$ cat config.mk
export PLATFORM = ihp-sg13g2
export DESIGN_NAME = uart_rx_core
export DESIGN_NICKNAME = d
export VERILOG_FILES = /design/src/rtl/uart_rx_core_pkg.sv /design/src/rtl/uart_rx_core_sync_fifo.sv /design/src/rtl/uart_rx_core.sv
export SDC_FILE = /design/constraint.sdc
export NUM_CORES = 1
export LEC_CHECK = 0
export ABC_AREA = 1
export BUFFER_PORTS_ARGS = -buffer_cell sg13g2_buf_2
export CAP_MARGIN = 20
export CORE_MARGIN = 24
export CORE_UTILIZATION = 55
export CTS_CLUSTER_DIAMETER = 80
export DETAILED_ROUTE_END_ITERATION = 10
export PLACE_DENSITY_LB_ADDON = 0.2
export SYNTH_ARGS = -nofsm -noshare
export SYNTH_HDL_FRONTEND = slang
export SYNTH_SLANG_ARGS = --single-unit
$ cat constraint.sdc
create_clock -name clk -period 1.05 [get_ports clk]
set_input_delay 0.0525 -clock clk [delete_from_list [all_inputs] [get_ports clk]]
set_output_delay 0.0525 -clock clk [all_outputs]
set_load 0.01 [all_outputs]
$ cat src/rtl/uart_rx_core_pkg.sv
// Shared definitions for the 8N1 UART receiver: state encoding, frame width and baud timing helpers.
package uart_rx_core_pkg;

   localparam int DATA_BITS = 8;

   typedef enum logic [1:0] {
      ST_IDLE  = 2'd0,
      ST_START = 2'd1,
      ST_DATA  = 2'd2,
      ST_STOP  = 2'd3
   } rx_state_e;

   // Clock cycles per bit, rounded to nearest.
   function automatic int calc_bit_cnt(input int clk_freq, input int baud);
      return (clk_freq + baud / 2) / baud;
   endfunction

   function automatic int calc_half_cnt(input int clk_freq, input int baud);
      return calc_bit_cnt(clk_freq, baud) / 2;
   endfunction

endpackage

$ cat src/rtl/uart_rx_core_sync_fifo.sv
// First-word fall-through FIFO; pointers carry an extra wrap bit to tell full from empty.
module sync_fifo #(
   parameter int WIDTH = 8,
   parameter int DEPTH = 16
) (
   input  logic             clk,
   input  logic             rst,
   input  logic             wr_en,
   input  logic [WIDTH-1:0] wr_data,
   output logic             full,
   input  logic             rd_en,
   output logic [WIDTH-1:0] rd_data,
   output logic             empty
);

   localparam int AW = $clog2(DEPTH);

   logic [WIDTH-1:0] mem_q [DEPTH];
   logic [AW:0]      wr_ptr_q, wr_ptr_d;
   logic [AW:0]      rd_ptr_q, rd_ptr_d;
   logic             do_wr;
   logic             do_rd;

   assign empty   = (wr_ptr_q == rd_ptr_q);
   assign full    = (wr_ptr_q[AW] != rd_ptr_q[AW]) && (wr_ptr_q[AW-1:0] == rd_ptr_q[AW-1:0]);
   assign rd_data = mem_q[rd_ptr_q[AW-1:0]];

   // A simultaneous pop frees the slot, so a write into a full FIFO is still accepted.
   assign do_rd = rd_en & ~empty;
   assign do_wr = wr_en & (~full | do_rd);

   always_comb begin
      wr_ptr_d = wr_ptr_q;
      rd_ptr_d = rd_ptr_q;
      if (do_wr) begin
         wr_ptr_d = wr_ptr_q + 1'b1;
      end
      if (do_rd) begin
         rd_ptr_d = rd_ptr_q + 1'b1;
      end
   end

   always_ff @(posedge clk or posedge rst) begin
      if (rst) begin
         wr_ptr_q <= '0;
         rd_ptr_q <= '0;
      end else begin
         wr_ptr_q <= wr_ptr_d;
         rd_ptr_q <= rd_ptr_d;
      end
   end

   always_ff @(posedge clk) begin
      if (do_wr) begin
         mem_q[wr_ptr_q[AW-1:0]] <= wr_data;
      end
   end

endmodule

$ cat src/rtl/uart_rx_core.sv
// 8N1 UART receiver: 2-flop input sync, mid-bit sampling FSM, byte FIFO on a valid/ready read port,
// one-cycle framing error pulse and sticky overrun flag.
module uart_rx_core
   import uart_rx_core_pkg::*;
#(
   parameter int CLK_FREQ   = 100000000,
   parameter int BAUD       = 115200,
   parameter int FIFO_DEPTH = 16
) (
   input  logic       clk,
   input  logic       rst,
   input  logic       rx,
   output logic [7:0] rd_data,
   output logic       rd_valid,
   input  logic       rd_ready,
   output logic       frame_err,
   output logic       overrun,
   input  logic       err_clr,
   output logic       busy
);

   localparam int BIT_CNT  = calc_bit_cnt(CLK_FREQ, BAUD);
   localparam int HALF_CNT = calc_half_cnt(CLK_FREQ, BAUD);
   localparam int CW       = $clog2(BIT_CNT);

   localparam logic [CW-1:0] BIT_LAST  = CW'(BIT_CNT - 1);
   localparam logic [CW-1:0] HALF_LAST = CW'(HALF_CNT - 1);
   localparam logic [2:0]    IDX_LAST  = 3'(DATA_BITS - 1);

   logic                 rx_meta_q, rx_meta_d;
   logic                 rx_s_q, rx_s_d;
   logic [1:0]           sync_ok_q, sync_ok_d;
   rx_state_e            state_q, state_d;
   logic [CW-1:0]        cnt_q, cnt_d;
   logic [2:0]           bit_idx_q, bit_idx_d;
   logic [DATA_BITS-1:0] shreg_q, shreg_d;
   logic                 armed_q, armed_d;
   logic                 push_q, push_d;
   logic                 frame_err_q, frame_err_d;
   logic                 overrun_q, overrun_d;

   logic                 fifo_full;
   logic                 fifo_empty;
   logic                 fifo_pop;

   assign rx_meta_d = rx;
   assign rx_s_d    = rx_meta_q;
   // Marks when rx_s_q reflects the real line rather than the synchronizer reset value.
   assign sync_ok_d = {sync_ok_q[0], 1'b1};

   always_comb begin
      state_d     = state_q;
      cnt_d       = cnt_q;
      bit_idx_d   = bit_idx_q;
      shreg_d     = shreg_q;
      armed_d     = armed_q;
      push_d      = 1'b0;
      frame_err_d = 1'b0;

      unique case (state_q)
         ST_IDLE: begin
            // A start is only accepted after the line has been seen high, so a stuck-low
            // line cannot retrigger the receiver every cycle.
            if (sync_ok_q[1] && rx_s_q) begin
               armed_d = 1'b1;
            end
            if (armed_q && !rx_s_q) begin
               state_d = ST_START;
               cnt_d   = '0;
               armed_d = 1'b0;
            end
         end

         ST_START: begin
            if (cnt_q == HALF_LAST) begin
               cnt_d = '0;
               if (!rx_s_q) begin
                  state_d   = ST_DATA;
                  bit_idx_d = '0;
               end else begin
                  state_d = ST_IDLE;
               end
            end else begin
               cnt_d = cnt_q + 1'b1;
            end
         end

         ST_DATA: begin
            if (cnt_q == BIT_LAST) begin
               cnt_d   = '0;
               shreg_d = {rx_s_q, shreg_q[DATA_BITS-1:1]};
               if (bit_idx_q == IDX_LAST) begin
                  state_d = ST_STOP;
               end else begin
                  bit_idx_d = bit_idx_q + 1'b1;
               end
            end else begin
               cnt_d = cnt_q + 1'b1;
            end
         end

         ST_STOP: begin
            if (cnt_q == BIT_LAST) begin
               cnt_d   = '0;
               state_d = ST_IDLE;
               if (rx_s_q) begin
                  push_d = 1'b1;
               end else begin
                  frame_err_d = 1'b1;
               end
            end else begin
               cnt_d = cnt_q + 1'b1;
            end
         end

         default: begin
            state_d = ST_IDLE;
         end
      endcase
   end

   assign fifo_pop = rd_ready & ~fifo_empty;

   // Set has priority over clear; a full FIFO that is popped this cycle still takes the byte.
   always_comb begin
      overrun_d = overrun_q;
      if (push_q && fifo_full && !fifo_pop) begin
         overrun_d = 1'b1;
      end else if (err_clr) begin
         overrun_d = 1'b0;
      end
   end

   always_ff @(posedge clk or posedge rst) begin
      if (rst) begin
         rx_meta_q   <= 1'b1;
         rx_s_q      <= 1'b1;
         sync_ok_q   <= '0;
         state_q     <= ST_IDLE;
         cnt_q       <= '0;
         bit_idx_q   <= '0;
         shreg_q     <= '0;
         armed_q     <= 1'b0;
         push_q      <= 1'b0;
         frame_err_q <= 1'b0;
         overrun_q   <= 1'b0;
      end else begin
         rx_meta_q   <= rx_meta_d;
         rx_s_q      <= rx_s_d;
         sync_ok_q   <= sync_ok_d;
         state_q     <= state_d;
         cnt_q       <= cnt_d;
         bit_idx_q   <= bit_idx_d;
         shreg_q     <= shreg_d;
         armed_q     <= armed_d;
         push_q      <= push_d;
         frame_err_q <= frame_err_d;
         overrun_q   <= overrun_d;
      end
   end

   sync_fifo #(
      .WIDTH (DATA_BITS),
      .DEPTH (FIFO_DEPTH)
   ) u_fifo (
      .clk     (clk),
      .rst     (rst),
      .wr_en   (push_q),
      .wr_data (shreg_q),
      .full    (fifo_full),
      .rd_en   (rd_ready),
      .rd_data (rd_data),
      .empty   (fifo_empty)
   );

   assign rd_valid  = ~fifo_empty;
   assign frame_err = frame_err_q;
   assign overrun   = overrun_q;
   assign busy      = (state_q != ST_IDLE);

endmodule

==> metrics.txt, run 1 <==
# TYPE chip_impl_metric gauge
chip_impl_metric{name="die-width",unit="um"} 212.7
chip_impl_metric{name="rows",unit=""} 42
chip_impl_metric{name="power.switching",unit="mW"} 5.001
chip_impl_info{name="reg2reg_to",value="u_fifo.mem_q[2][2]"} 1
chip_impl_metric{name="gp_routability_congestion",unit=""} 0.4791
chip_impl_metric{name="synthesis.yosys.warnings",unit=""} 1
chip_impl_info{name="worstSetupStartpointType",value="flop"} 1
chip_impl_metric{name="power.share.clock",unit="%"} 32.3
chip_impl_metric{name="timing.critical_path.required",unit="ps"} 1000
chip_impl_metric{name="final_nets",unit=""} 1316
chip_impl_metric{name="ys_seq_area_share",unit="%"} 55.51
chip_impl_metric{name="synth_cells",unit=""} 949
chip_impl_info{name="critical-path-slowest-cell",value="sg13g2_dfrbpq_1"} 1
chip_impl_metric{name="insertion_delay",unit="ps"} 380
chip_impl_info{name="outcome",value="complete, but fails checks"} 1
chip_impl_metric{name="grt_pass1_vias",unit=""} 7494
chip_impl_metric{name="fmax",unit="MHz"} 651.9
chip_impl_metric{name="route.detailed.wl_per_inst",unit="um"} 25.27
chip_impl_metric{name="ys_seq_elements",unit=""} 169
chip_impl_info{name="gate_family_responsible_for_the_most_delay_along_the_worst_path",value="buffers and inverters"} 1
chip_impl_metric{name="hold_viol",unit=""} 0
chip_impl_metric{name="maxSlewHeadroom",unit="%"} 89.49
chip_impl_info{name="rr_startpoint",value="u_fifo.rd_ptr_q[0]"} 1
chip_impl_metric{name="clock_tree.htree_level_count",unit=""} 5
chip_impl_metric{name="post-route-worst-setup-slack",unit="ps"} -484.1
chip_impl_info{name="crit_path_end",value="rd_data[4]"} 1
chip_impl_metric{name="worst-path-max-fanout",unit=""} 6
chip_impl_metric{name="pin_count_of_the_biggest_net_entering_global_routing",unit=""} 17
chip_impl_metric{name="synthDistinctLibCells",unit=""} 29
chip_impl_info{name="violations",value="fanout limit, setup timing"} 1
chip_impl_metric{name="metal3_length",unit="um"} 14460
chip_impl_metric{name="fp.coreArea",unit="um^2"} 26140
chip_impl_metric{name="layout_worst_path_cycle_share",unit="%"} 146.1
chip_impl_metric{name="dp_hpwl",unit="um"} 23860
chip_impl_metric{name="post_route_cells_drive_above_1_share",unit="%"} 17.91
chip_impl_metric{name="cp_data_arrival_time",unit="ps"} 1480
chip_impl_metric{name="worst-path-stages",unit=""} 11
chip_impl_metric{name="routed_via_density",unit=""} 5.759
chip_impl_info{name="worst_path_class_setup",value="flop to output port"} 1
chip_impl_metric{name="max-cap-violations",unit=""} 0
chip_impl_metric{name="worst_setup_hold_path_clk_slew",unit="ps"} 30
chip_impl_metric{name="timing.final.setup_violations",unit=""} 152
chip_impl_metric{name="vdd_ir_drop_max",unit="mV"} 46.26
chip_impl_metric{name="ff2ff_setup_slack",unit="ps"} -470
chip_impl_metric{name="post_layout_nonfiller_instances",unit=""} 1318
chip_impl_metric{name="placed_cell_area",unit="um^2"} 17380
chip_impl_metric{name="netSwitchingFraction",unit="%"} 24.09
chip_impl_metric{name="detail_route.first_pass.iterations",unit=""} 5
chip_impl_metric{name="filler_cell_count",unit=""} 1089
chip_impl_metric{name="wl_metal4",unit="um"} 1730
chip_impl_metric{name="drt_wl_total",unit="um"} 33300
chip_impl_metric{name="numCtsBuffers",unit=""} 49
chip_impl_info{name="tritoncts",value="done"} 1
chip_impl_metric{name="cp_slowest_stage_delay",unit="ps"} 180
chip_impl_info{name="endpoint_kind",value="output port"} 1
chip_impl_metric{name="metal2_wire_length",unit="um"} 17060
chip_impl_metric{name="final_period_minus_worst_setup_slack",unit="ps"} 1534
chip_impl_metric{name="floorplan.die.height",unit="um"} 212.7
chip_impl_metric{name="numClockSinks",unit=""} 169
chip_impl_metric{name="pins_over_their_fanout_limit",unit=""} 1
chip_impl_metric{name="wire_length_of_the_first_global_routing_pass",unit="um"} 51270
chip_impl_metric{name="design_power_total",unit="mW"} 20.76
chip_impl_metric{name="antenna_found_initial",unit=""} 0
chip_impl_metric{name="grt.total_usage",unit="%"} 9.998
chip_impl_info{name="rsz0062_at_grt",value="true"} 1
chip_impl_metric{name="start_util",unit="%"} 57.07
chip_impl_metric{name="dr.first_iter.drc_count",unit=""} 481
chip_impl_metric{name="diodes",unit=""} 0
chip_impl_info{name="critical_path.cell_chain",value="buf_2 > inv_4 > nor2_2 > buf_8 > buf_8 > buf_1 > a22oi_1 > nand3_1 > nand3_1 > nand2_1 > buf_2"} 1
chip_impl_metric{name="p_comb_share",unit="%"} 23.4
chip_impl_metric{name="path_buf_inv",unit=""} 6
chip_impl_metric{name="count_of_port_buffers_added_during_placement",unit=""} 16
chip_impl_metric{name="route.antenna.remaining_nets",unit=""} 0
chip_impl_metric{name="avgSynthCellArea",unit="um^2"} 15.72
chip_impl_metric{name="timing_max_transition_violations_final",unit=""} 0
chip_impl_metric{name="dp.cells",unit=""} 1218
chip_impl_metric{name="clock_tree.buffer_depth",unit=""} 3
chip_impl_metric{name="postLayoutCoreUtil",unit="%"} 76.77
chip_impl_metric{name="power.sequential.fraction",unit="%"} 44.3
chip_impl_metric{name="synthToLayoutAreaGrowth",unit="%"} 34.53
chip_impl_metric{name="power_report.internal_total",unit="mW"} 15.76
chip_impl_metric{name="reg2reg_depth",unit=""} 12
chip_impl_metric{name="worst_hold_slack",unit="ps"} 164.4
chip_impl_metric{name="globalRouteOverflowTotal",unit=""} 0
chip_impl_metric{name="tap-cell-count",unit=""} 0
chip_impl_info{name="startpoint_of_the_worst_setup_timing_path",value="u_fifo.rd_ptr_q[1]"} 1
chip_impl_metric{name="final.setup_skew",unit="ps"} 15.25
chip_impl_metric{name="power_leakage",unit="nW"} 538.6
chip_impl_metric{name="remaining_drc_errors",unit=""} 0
chip_impl_metric{name="netlist_area",unit="um^2"} 14920
chip_impl_info{name="cts_root_buffer",value="sg13g2_buf_8"} 1
chip_impl_metric{name="power.density_cell_area",unit="nW/um^2"} 1035
chip_impl_metric{name="fp.dieArea",unit="um^2"} 45230
chip_impl_metric{name="stdcell_area",unit="um^2"} 20070
chip_impl_metric{name="timing_worst_slew_pin_value",unit="ps"} 263.4
chip_impl_metric{name="boundaryPins",unit=""} 17
chip_impl_metric{name="number_of_vias_in_the_routed_layout",unit=""} 7590
chip_impl_info{name="hp-class",value="input pin to flop"} 1
-- registers in the layout, summed over array words and instances, names as in the netlist --
name and flops:
armed_q 1, bit_idx_q 3, cnt_q 10, frame_err 1, overrun 1, push_q 1, rx_meta_q 1, rx_s_q 1
shreg_q 8, state_q 2, sync_ok_q 2, u_fifo.mem_q 128, u_fifo.rd_ptr_q 5, u_fifo.wr_ptr_q 5
-- layout by cell type, fill, tap and decap left out, types with 17 or more instances in the layout --
cell,count
sg13g2_o21ai_1,98
sg13g2_nand2_2,21
sg13g2_a21oi_1,21
sg13g2_nor2_1,20
sg13g2_tiehi,129
sg13g2_buf_16,19
sg13g2_inv_1,45
sg13g2_buf_2,50
sg13g2_nand3_1,139
sg13g2_buf_4,17
sg13g2_buf_1,116
sg13g2_nand2_1,247
sg13g2_buf_8,93
sg13g2_dfrbpq_1,164
sg13g2_nand2b_1,52
-- layer usage --
layer	part of all wire (%)	global-route usage (%)
Metal2	51	24.69
Metal4	5.2	0.3110
Metal5	0.14	0
Metal3	43	15.95
-- cell families (layout without fill, tap and decap cells) --
| kind of cell | after synthesis | in the layout | synth area share (%) |
|---|---|---|---|
| other | 1 | 129 | 0.04866 |
| XOR/XNOR | 14 | 14 | 1.362 |
| AND/OR/NAND/NOR | 514 | 514 | 28.16 |
| AO/OA/AOI/OAI | 142 | 142 | 9.120 |
| buffers and inverters | 109 | 350 | 5.802 |
| flip-flops | 169 | 169 | 55.51 |
-- cell usage after synthesis --
cell type,instances,area [um^2]
sg13g2_a21o_1,1,12.70
sg13g2_a21oi_1,23,208.7
sg13g2_a221oi_1,9,130.6
sg13g2_a22oi_1,11,119.3
sg13g2_and2_1,2,18.14
sg13g2_and3_1,1,12.70
sg13g2_buf_1,44,319.3
sg13g2_buf_2,11,99.79
sg13g2_buf_4,8,116.1
sg13g2_buf_8,4,94.35
sg13g2_dfrbpq_1,169,8279
sg13g2_inv_1,40,217.7
sg13g2_inv_2,1,7.258
sg13g2_inv_4,1,10.89
sg13g2_nand2_1,257,1865
sg13g2_nand2_2,11,119.8
sg13g2_nand2b_1,52,471.7
sg13g2_nand3_1,139,1261
sg13g2_nor2_1,28,203.2
sg13g2_nor2_2,5,54.43
sg13g2_nor2b_1,3,27.22
sg13g2_nor2b_2,1,12.70
sg13g2_nor3_1,11,99.79
sg13g2_nor3_2,2,32.66
sg13g2_nor4_1,2,21.77
sg13g2_o21ai_1,98,889.1
sg13g2_tiehi,1,7.258
sg13g2_xnor2_1,13,188.7
sg13g2_xor2_1,1,14.52
-- timing repair --
| action | in CTS | in global routing |
|---|---|---|
| endpoints found under the setup margin | 161 | 172 |
| pin swaps | 35 | 25 |
| gates resized for setup | 72 | 30 |
| endpoints found under the hold margin | 5 | 0 |
| setup buffers | 35 | 9 |
| hold buffers | 4 | 0 |
-- power by group through the flow --
stage	combinational [mW]	sequential (mW)	clock [mW]
detailed placement	4.29	9.25	0
CTS	4.72	9.20	6.70
global placement	4.23	9.25	0
floorplan	2.14	9.25	0
finish	4.86	9.20	6.70
global route	5.33	9.22	7.01
-- tightest hold or removal path: cells and delay by family --
family | cells | cell delay (ps)
buffers and inverters | 3 | 440
-- per-stage QoR --
step	TNS [ps]	setup WS, ps
6_report	-55480	-484.1
5_1_grt	-66120	-621.8
4_1_cts	-38910	-488.2
3_5_place_dp	-21960	-253.8
3_3_place_gp	-15820	-211.2
2_1_floorplan	-4055	-70.49
-- cell type report --
type	instances	area [um^2]	area share (%)
sequential	169	8288	41.30
multi-input combinational	670	5884	29.32
timing repair buffer	250	3159	15.74
clock buffer	49	1504	7.495
tie	129	936.2	4.665
inverter	42	246.8	1.230
clock inverter	9	48.99	0.2441
-- how the worst min path moves through the flow --
stage	from	endpoint	slack [ps]	cells after the start
3_5_place_dp	rx	rx_meta_q	160	2
3_3_place_gp	rx	rx_meta_q	160	2
4_1_cts	rx	rx_meta_q	140	3
6_report	rx	rx_meta_q	160	3
2_1_floorplan	rx	rx_meta_q	100	1
5_1_grt	rx	rx_meta_q	160	3
Power figures use the tool's default switching activity.
==> run 2: changes to the inputs <==
- CTS_CLUSTER_DIAMETER: 80 -> 30
- REMOVE_ABC_BUFFERS: default -> 1
==> metrics.txt, run 2 (same netlist as run 1, synthesis figures left out) <==
# TYPE chip_impl_metric gauge
chip_impl_metric{name="largest_register_ff_count",unit=""} 128
chip_impl_metric{name="multi_input_area",unit="um^2"} 6051
chip_impl_metric{name="wire_length_of_the_first_global_routing_pass",unit="um"} 51130
chip_impl_metric{name="detail_route.first_pass.iterations",unit=""} 5
chip_impl_metric{name="ff2ff_setup_slack",unit="ps"} -300
chip_impl_metric{name="post-route-worst-setup-slack",unit="ps"} -399.0
chip_impl_metric{name="remaining_drc_errors",unit=""} 0
chip_impl_metric{name="cp_slowest_stage_delay",unit="ps"} 190
chip_impl_metric{name="vdd_ir_drop_max",unit="mV"} 18.59
chip_impl_metric{name="clock_tree.htree_level_count",unit=""} 5
chip_impl_metric{name="register_area",unit="um^2"} 8290
chip_impl_info{name="rr_startpoint",value="u_fifo.rd_ptr_q[4]"} 1
chip_impl_metric{name="route.antenna.remaining_nets",unit=""} 0
chip_impl_metric{name="synthToLayoutAreaGrowth",unit="%"} 37.40
chip_impl_metric{name="power_leakage",unit="nW"} 532.0
chip_impl_metric{name="filler_cell_count",unit=""} 993
chip_impl_metric{name="grt_pass1_vias",unit=""} 7537
chip_impl_metric{name="count_of_port_buffers_added_during_placement",unit=""} 16
chip_impl_info{name="worstSetupStartpointType",value="flop"} 1
chip_impl_info{name="layout.cells.most_common",value="sg13g2_nand2_1"} 1
chip_impl_metric{name="maxSlewHeadroom",unit="%"} 89.88
chip_impl_metric{name="worst_setup_hold_path_clk_slew",unit="ps"} 30
chip_impl_metric{name="final_nets",unit=""} 1322
chip_impl_metric{name="fin_setup_tns",unit="ps"} -32680
chip_impl_metric{name="numClockSinks",unit=""} 169
chip_impl_metric{name="fp.dieArea",unit="um^2"} 45230
chip_impl_metric{name="floorplan.die.height",unit="um"} 212.7
chip_impl_metric{name="drt_wl_total",unit="um"} 34860
chip_impl_metric{name="postLayoutCoreUtil",unit="%"} 78.41
chip_impl_metric{name="dp.cells",unit=""} 1216
chip_impl_metric{name="stdcell_area",unit="um^2"} 20500
chip_impl_metric{name="number_of_vias_in_the_routed_layout",unit=""} 7725
chip_impl_info{name="cts_root_buffer",value="sg13g2_buf_8"} 1
chip_impl_info{name="tritoncts",value="done"} 1
chip_impl_info{name="crit_path_frequent_cell",value="sg13g2_nand3_1"} 1
chip_impl_metric{name="hold_viol",unit=""} 0
chip_impl_metric{name="post_layout_nonfiller_instances",unit=""} 1324
chip_impl_metric{name="cp_data_arrival_time",unit="ps"} 1400
chip_impl_metric{name="numCtsBuffers",unit=""} 49
chip_impl_info{name="rsz0062_at_grt",value="true"} 1
chip_impl_metric{name="dp_hpwl",unit="um"} 23600
chip_impl_metric{name="start_util",unit="%"} 57.07
chip_impl_metric{name="post_route_cells_drive_above_1_share",unit="%"} 21.68
chip_impl_metric{name="wl_metal4",unit="um"} 2367
chip_impl_metric{name="globalRouteOverflowTotal",unit=""} 0
chip_impl_metric{name="rows",unit=""} 42
chip_impl_info{name="mostFrequentLayoutCells",value="sg13g2_nand2_1, sg13g2_dfrbpq_1, sg13g2_nand3_1"} 1
chip_impl_metric{name="pins_over_their_fanout_limit",unit=""} 1
chip_impl_metric{name="dpl_worst_slack",unit="ps"} -194.5
chip_impl_metric{name="grt.total_usage",unit="%"} 9.923
chip_impl_metric{name="worst_hold_slack",unit="ps"} 30.07
chip_impl_metric{name="route.detailed.wl_per_inst",unit="um"} 26.33
chip_impl_info{name="critical-path-slowest-cell",value="sg13g2_dfrbpq_2"} 1
chip_impl_metric{name="final_period_minus_worst_setup_slack",unit="ps"} 1449
chip_impl_metric{name="timing_max_transition_violations_final",unit=""} 0
chip_impl_metric{name="timing.final.setup_violations",unit=""} 161
chip_impl_info{name="violations",value="fanout limit, setup timing"} 1
chip_impl_metric{name="metal2_wire_length",unit="um"} 17330
chip_impl_metric{name="timing.critical_path.required",unit="ps"} 1000
chip_impl_info{name="endpoint_kind",value="output port"} 1
chip_impl_metric{name="final.setup_skew",unit="ps"} 12.91
chip_impl_info{name="worst_path_class_setup",value="flop to output port"} 1
chip_impl_metric{name="antenna_found_initial",unit=""} 0
chip_impl_metric{name="layout_worst_path_cycle_share",unit="%"} 138.0
chip_impl_metric{name="fp.coreArea",unit="um^2"} 26140
chip_impl_metric{name="gp_routability_congestion",unit=""} 0.4658
chip_impl_metric{name="insertion_delay",unit="ps"} 380
chip_impl_info{name="critical_path.cell_chain",value="buf_8 > buf_16 > buf_1 > nand2b_1 > nand3_1 > nand3_1 > nand3_1 > nand2_1 > buf_2"} 1
chip_impl_metric{name="design_power_total",unit="mW"} 21.31
chip_impl_metric{name="reg2reg_depth",unit=""} 11
chip_impl_metric{name="fmax",unit="MHz"} 690.2
chip_impl_metric{name="metal3_length",unit="um"} 15110
chip_impl_metric{name="routed_via_density",unit=""} 5.835
chip_impl_metric{name="max-cap-violations",unit=""} 0
chip_impl_metric{name="timing_worst_slew_pin_value",unit="ps"} 253.8
chip_impl_metric{name="placed_cell_area",unit="um^2"} 17490
chip_impl_info{name="hp-class",value="input pin to asynchronous set/reset pin"} 1
chip_impl_metric{name="tap-cell-count",unit=""} 0
chip_impl_metric{name="boundaryPins",unit=""} 17
chip_impl_info{name="reg2reg_to",value="u_fifo.mem_q[13][6]"} 1
chip_impl_metric{name="power.density_cell_area",unit="nW/um^2"} 1040
chip_impl_metric{name="clock_tree.buffer_depth",unit=""} 3
chip_impl_metric{name="pin_count_of_the_biggest_net_entering_global_routing",unit=""} 17
chip_impl_metric{name="die-width",unit="um"} 212.7
chip_impl_metric{name="diodes",unit=""} 0
chip_impl_metric{name="dr.first_iter.drc_count",unit=""} 582
chip_impl_metric{name="worst-path-max-fanout",unit=""} 8
chip_impl_info{name="outcome",value="complete, but fails checks"} 1
[run 2: changes by cell type in the layout (fill, tap and decap cells not counted), sizes merged]
cell         before  now
buf             295  302
dlygate4sd3       4    3
[run 2: worst max-delay path by stage]
stage / startpoint / end / slack [ps] / cells after the start
detailed placement: u_fifo.rd_ptr_q[0] / rd_data[0] / -190 / 9
global placement: u_fifo.rd_ptr_q[0] / rd_data[0] / -180 / 9
global route: u_fifo.rd_ptr_q[0] / rd_data[6] / -510 / 9
CTS: u_fifo.rd_ptr_q[1] / rd_data[1] / -420 / 10
finish: u_fifo.rd_ptr_q[0] / rd_data[6] / -400 / 9
floorplan: u_fifo.rd_ptr_q[0] / u_fifo.mem_q[10][0] / -850 / 8
[run 2: routing by layer]
layer | GRT usage (%) | part of all wire (%)
Metal5 | 0.03082 | 0.13
Metal4 | 0.2138 | 6.8
Metal3 | 16.01 | 43
Metal2 | 24.34 | 50
[run 2: repair_timing]
item	CTS	global route
cloned	0	0
hold endpoints to repair	7	0
setup endpoints to repair	156	170
setup buffers	32	21
resized for setup	73	95
hold buffers	3	0
pin swaps	32	68
[run 2: report_power, final]
| group | switching (mW) | internal [mW] | total [mW] |
|---|---|---|---|
| Sequential | 0.122 | 9.09 | 9.22 |
| Clock | 2.16 | 4.55 | 6.70 |
| Combinational | 2.91 | 2.48 | 5.39 |
| Total | 5.18 | 16.1 | 21.3 |
[run 2: critical path: cells and delay by family (launching register included)]
family,cells,cell delay [ps]
buf+inv,4,380
simple gates,5,440
flops,1,190
[run 2: final cells by class]
| cell class | count | area share [%] |
|---|---|---|
| clock buffer | 49 | 7.339 |
| clock inverter | 9 | 0.2390 |
| inverter | 42 | 1.248 |
| multi-input combinational | 670 | 29.52 |
| sequential | 169 | 40.45 |
| tie | 129 | 4.568 |
| timing repair buffer | 256 | 16.63 |
==> run 3: changes to the inputs <==
--- a/config.mk
+++ b/config.mk
@@ -9,3 +9,2 @@
 export BUFFER_PORTS_ARGS = -buffer_cell sg13g2_buf_2
-export CAP_MARGIN = 20
 export CORE_MARGIN = 24
==> constraint.sdc (replaced) <==
create_clock -name clk -period 1.05 [get_ports clk]
set_input_delay 0.21 -clock clk [delete_from_list [all_inputs] [get_ports clk]]
set_output_delay 0.21 -clock clk [all_outputs]
set_load 0.01 [all_outputs]
==> metrics.txt, run 3 (same netlist as run 1, synthesis figures left out) <==
# TYPE chip_impl_metric gauge
chip_impl_info{name="worst_path_class_setup",value="flop to output port"} 1
chip_impl_metric{name="vdd_ir_drop_max",unit="mV"} 18.47
chip_impl_metric{name="timing_worst_slew_pin_value",unit="ps"} 258.5
chip_impl_metric{name="cp_data_arrival_time",unit="ps"} 1360
chip_impl_metric{name="clock_tree.buffer_depth",unit=""} 3
chip_impl_info{name="critical_path.cell_chain",value="inv_4 > buf_4 > buf_8 > buf_1 > nand3_1 > nand3_1 > nand3_1 > nand2_1 > buf_2"} 1
chip_impl_metric{name="power_leakage",unit="nW"} 533.4
chip_impl_metric{name="remaining_drc_errors",unit=""} 0
chip_impl_metric{name="fp.dieArea",unit="um^2"} 45230
chip_impl_metric{name="final.setup_skew",unit="ps"} 5.754
chip_impl_metric{name="globalRouteOverflowTotal",unit=""} 0
chip_impl_metric{name="detail_route.first_pass.iterations",unit=""} 4
chip_impl_info{name="mostFrequentLayoutCells",value="sg13g2_nand2_1, sg13g2_dfrbpq_1, sg13g2_nand3_1"} 1
chip_impl_metric{name="layout_worst_path_cycle_share",unit="%"} 149.7
chip_impl_metric{name="post_route_cells_drive_above_1_share",unit="%"} 19.35
chip_impl_metric{name="ff2ff_setup_slack",unit="ps"} -370
chip_impl_metric{name="grt.total_usage",unit="%"} 10.12
chip_impl_metric{name="design_power_total",unit="mW"} 21.24
chip_impl_info{name="endpoint_kind",value="output port"} 1
chip_impl_metric{name="timing_max_transition_violations_final",unit=""} 0
chip_impl_metric{name="floorplan.die.height",unit="um"} 212.7
chip_impl_metric{name="wire_length_of_the_first_global_routing_pass",unit="um"} 52310
chip_impl_metric{name="largest_register_ff_count",unit=""} 128
chip_impl_metric{name="routed_via_density",unit=""} 5.837
chip_impl_metric{name="gp_routability_congestion",unit=""} 0.4617
chip_impl_metric{name="pin_count_of_the_biggest_net_entering_global_routing",unit=""} 17
chip_impl_info{name="hold_path_end",value="overrun"} 1
chip_impl_info{name="reg2reg_to",value="u_fifo.mem_q[4][7]"} 1
chip_impl_metric{name="worst_hold_slack",unit="ps"} 38.34
chip_impl_metric{name="worst-path-max-fanout",unit=""} 7
chip_impl_info{name="outcome",value="complete, but fails checks"} 1
chip_impl_metric{name="dr.first_iter.drc_count",unit=""} 560
chip_impl_metric{name="diodes",unit=""} 0
chip_impl_metric{name="start_util",unit="%"} 57.07
chip_impl_metric{name="final_period_minus_worst_setup_slack",unit="ps"} 1571
chip_impl_info{name="cts_root_buffer",value="sg13g2_buf_8"} 1
chip_impl_metric{name="fp.coreArea",unit="um^2"} 26140
chip_impl_metric{name="cp_slowest_stage_delay",unit="ps"} 200
chip_impl_info{name="violations",value="fanout limit, setup timing"} 1
chip_impl_info{name="critical-path-slowest-cell",value="sg13g2_dfrbpq_2"} 1
chip_impl_metric{name="route.detailed.wl_per_inst",unit="um"} 25.74
chip_impl_metric{name="clock_tree.htree_level_count",unit=""} 5
chip_impl_metric{name="route.antenna.remaining_nets",unit=""} 0
chip_impl_info{name="worstSetupStartpointType",value="flop"} 1
chip_impl_metric{name="number_of_vias_in_the_routed_layout",unit=""} 7752
chip_impl_metric{name="dp_hpwl",unit="um"} 23700
chip_impl_metric{name="postLayoutCoreUtil",unit="%"} 77.50
chip_impl_metric{name="max-cap-violations",unit=""} 0
chip_impl_metric{name="maxSlewHeadroom",unit="%"} 89.69
chip_impl_metric{name="reg2reg_depth",unit=""} 12
chip_impl_metric{name="power.density_cell_area",unit="nW/um^2"} 1049
chip_impl_metric{name="hold_viol",unit=""} 0
chip_impl_metric{name="numCtsBuffers",unit=""} 49
chip_impl_metric{name="fin_setup_tns",unit="ps"} -41370
chip_impl_metric{name="insertion_delay",unit="ps"} 370
chip_impl_metric{name="placed_cell_area",unit="um^2"} 17510
chip_impl_metric{name="worst_setup_hold_path_clk_slew",unit="ps"} 20
chip_impl_metric{name="post-route-worst-setup-slack",unit="ps"} -521.4
chip_impl_metric{name="filler_cell_count",unit=""} 1054
chip_impl_metric{name="boundaryPins",unit=""} 17
chip_impl_info{name="rsz0062_at_grt",value="true"} 1
chip_impl_metric{name="rows",unit=""} 42
chip_impl_metric{name="post_layout_nonfiller_instances",unit=""} 1328
chip_impl_metric{name="timing.final.setup_violations",unit=""} 164
chip_impl_metric{name="antenna_found_initial",unit=""} 0
chip_impl_info{name="layout.cells.most_common",value="sg13g2_nand2_1"} 1
chip_impl_metric{name="die-width",unit="um"} 212.7
chip_impl_metric{name="timing.critical_path.required",unit="ps"} 840
chip_impl_metric{name="numClockSinks",unit=""} 169
chip_impl_metric{name="dp.cells",unit=""} 1218
chip_impl_info{name="tritoncts",value="done"} 1
chip_impl_metric{name="dpl_worst_slack",unit="ps"} -280.6
chip_impl_info{name="hp-class",value="input pin to flop"} 1
chip_impl_metric{name="synthToLayoutAreaGrowth",unit="%"} 35.81
chip_impl_metric{name="stdcell_area",unit="um^2"} 20260
chip_impl_metric{name="fmax",unit="MHz"} 636.4
chip_impl_metric{name="holdPathStages",unit=""} 3
chip_impl_metric{name="count_of_port_buffers_added_during_placement",unit=""} 16
chip_impl_info{name="hold_start",value="err_clr"} 1
chip_impl_metric{name="final_nets",unit=""} 1326
chip_impl_metric{name="grt_pass1_vias",unit=""} 7683
chip_impl_metric{name="pins_over_their_fanout_limit",unit=""} 1
chip_impl_metric{name="drt_wl_total",unit="um"} 34180
chip_impl_info{name="crit_path_frequent_cell",value="sg13g2_nand3_1"} 1
chip_impl_info{name="rr_startpoint",value="u_fifo.rd_ptr_q[0]"} 1
chip_impl_metric{name="tap-cell-count",unit=""} 0
==> run 3: changes by cell type in the layout (fill, tap and decap cells not counted), moves of 3 or more <==
cell	change
sg13g2_buf_1	+9
sg13g2_buf_16	-6
sg13g2_buf_2	-6
sg13g2_buf_4	+6
sg13g2_buf_8	+3
sg13g2_dfrbpq_1	-4
sg13g2_dfrbpq_2	+4
sg13g2_inv_1	-3
sg13g2_inv_2	+3
sg13g2_nand2_1	+36
sg13g2_nand2_2	-36
==> run 3: power by group <==
part           switching, mW  total (mW)  internal [mW]
registers              0.148        9.25           9.10
logic                   2.80        5.30           2.50
clock network           2.14        6.69           4.54
total                   5.09        21.2           16.2
==> run 3: layer usage <==
| metal | up-vias | part of all wire, % | global-route usage (%) | routed length [um] |
|---|---|---|---|---|
| Metal1 | 3898 | - | - | - |
| Metal2 | 3537 | 52 | 25.42 | 17640 |
| Metal3 | 315 | 43 | 16.01 | 14670 |
| Metal4 | 2 | 5.5 | 0.05831 | 1877 |
| Metal5 | - | 0 | 0 | 0 |
==> run 3: layout make-up <==
cell class,count,area [um^2],share of cell area (%)
Sequential cell,169,8297,40.96
Multi-Input combinational cell,670,5937,29.31
Timing Repair Buffer,260,3273,16.16
Clock buffer,49,1504,7.425
Tie cell,129,936.2,4.622
Inverter,42,261.3,1.290
Clock inverter,9,48.99,0.2418
==> run 3: worst max path at each step <==
stage,startpoint,endpoint,slack (ps),depth (start not counted)
detailed placement,u_fifo.rd_ptr_q[1],rd_data[2],-280,9
CTS,u_fifo.rd_ptr_q[1],rd_data[5],-530,9
floorplan,u_fifo.rd_ptr_q[0],u_fifo.mem_q[10][0],-850,8
global route,u_fifo.rd_ptr_q[0],rd_data[5],-620,9
global placement,u_fifo.rd_ptr_q[1],rd_data[0],-260,9
finish,u_fifo.rd_ptr_q[1],rd_data[0],-520,9
==> run 3: worst max-delay path, delay by kind of cell (launching register included) <==
kind	cells	cell delay [ps]
buf+inv	5	430
simple gates	4	350
flops	1	200
==> run 3: timing repair <==
| item | in CTS | in global routing |
|---|---|---|
| setup buffers | 34 | 26 |
| gates resized for setup | 75 | 51 |
| endpoints found under the setup margin | 162 | 170 |
| pin swaps | 26 | 24 |
| hold endpoints to repair | 1 | 0 |
| hold buffers | 1 | 0 |
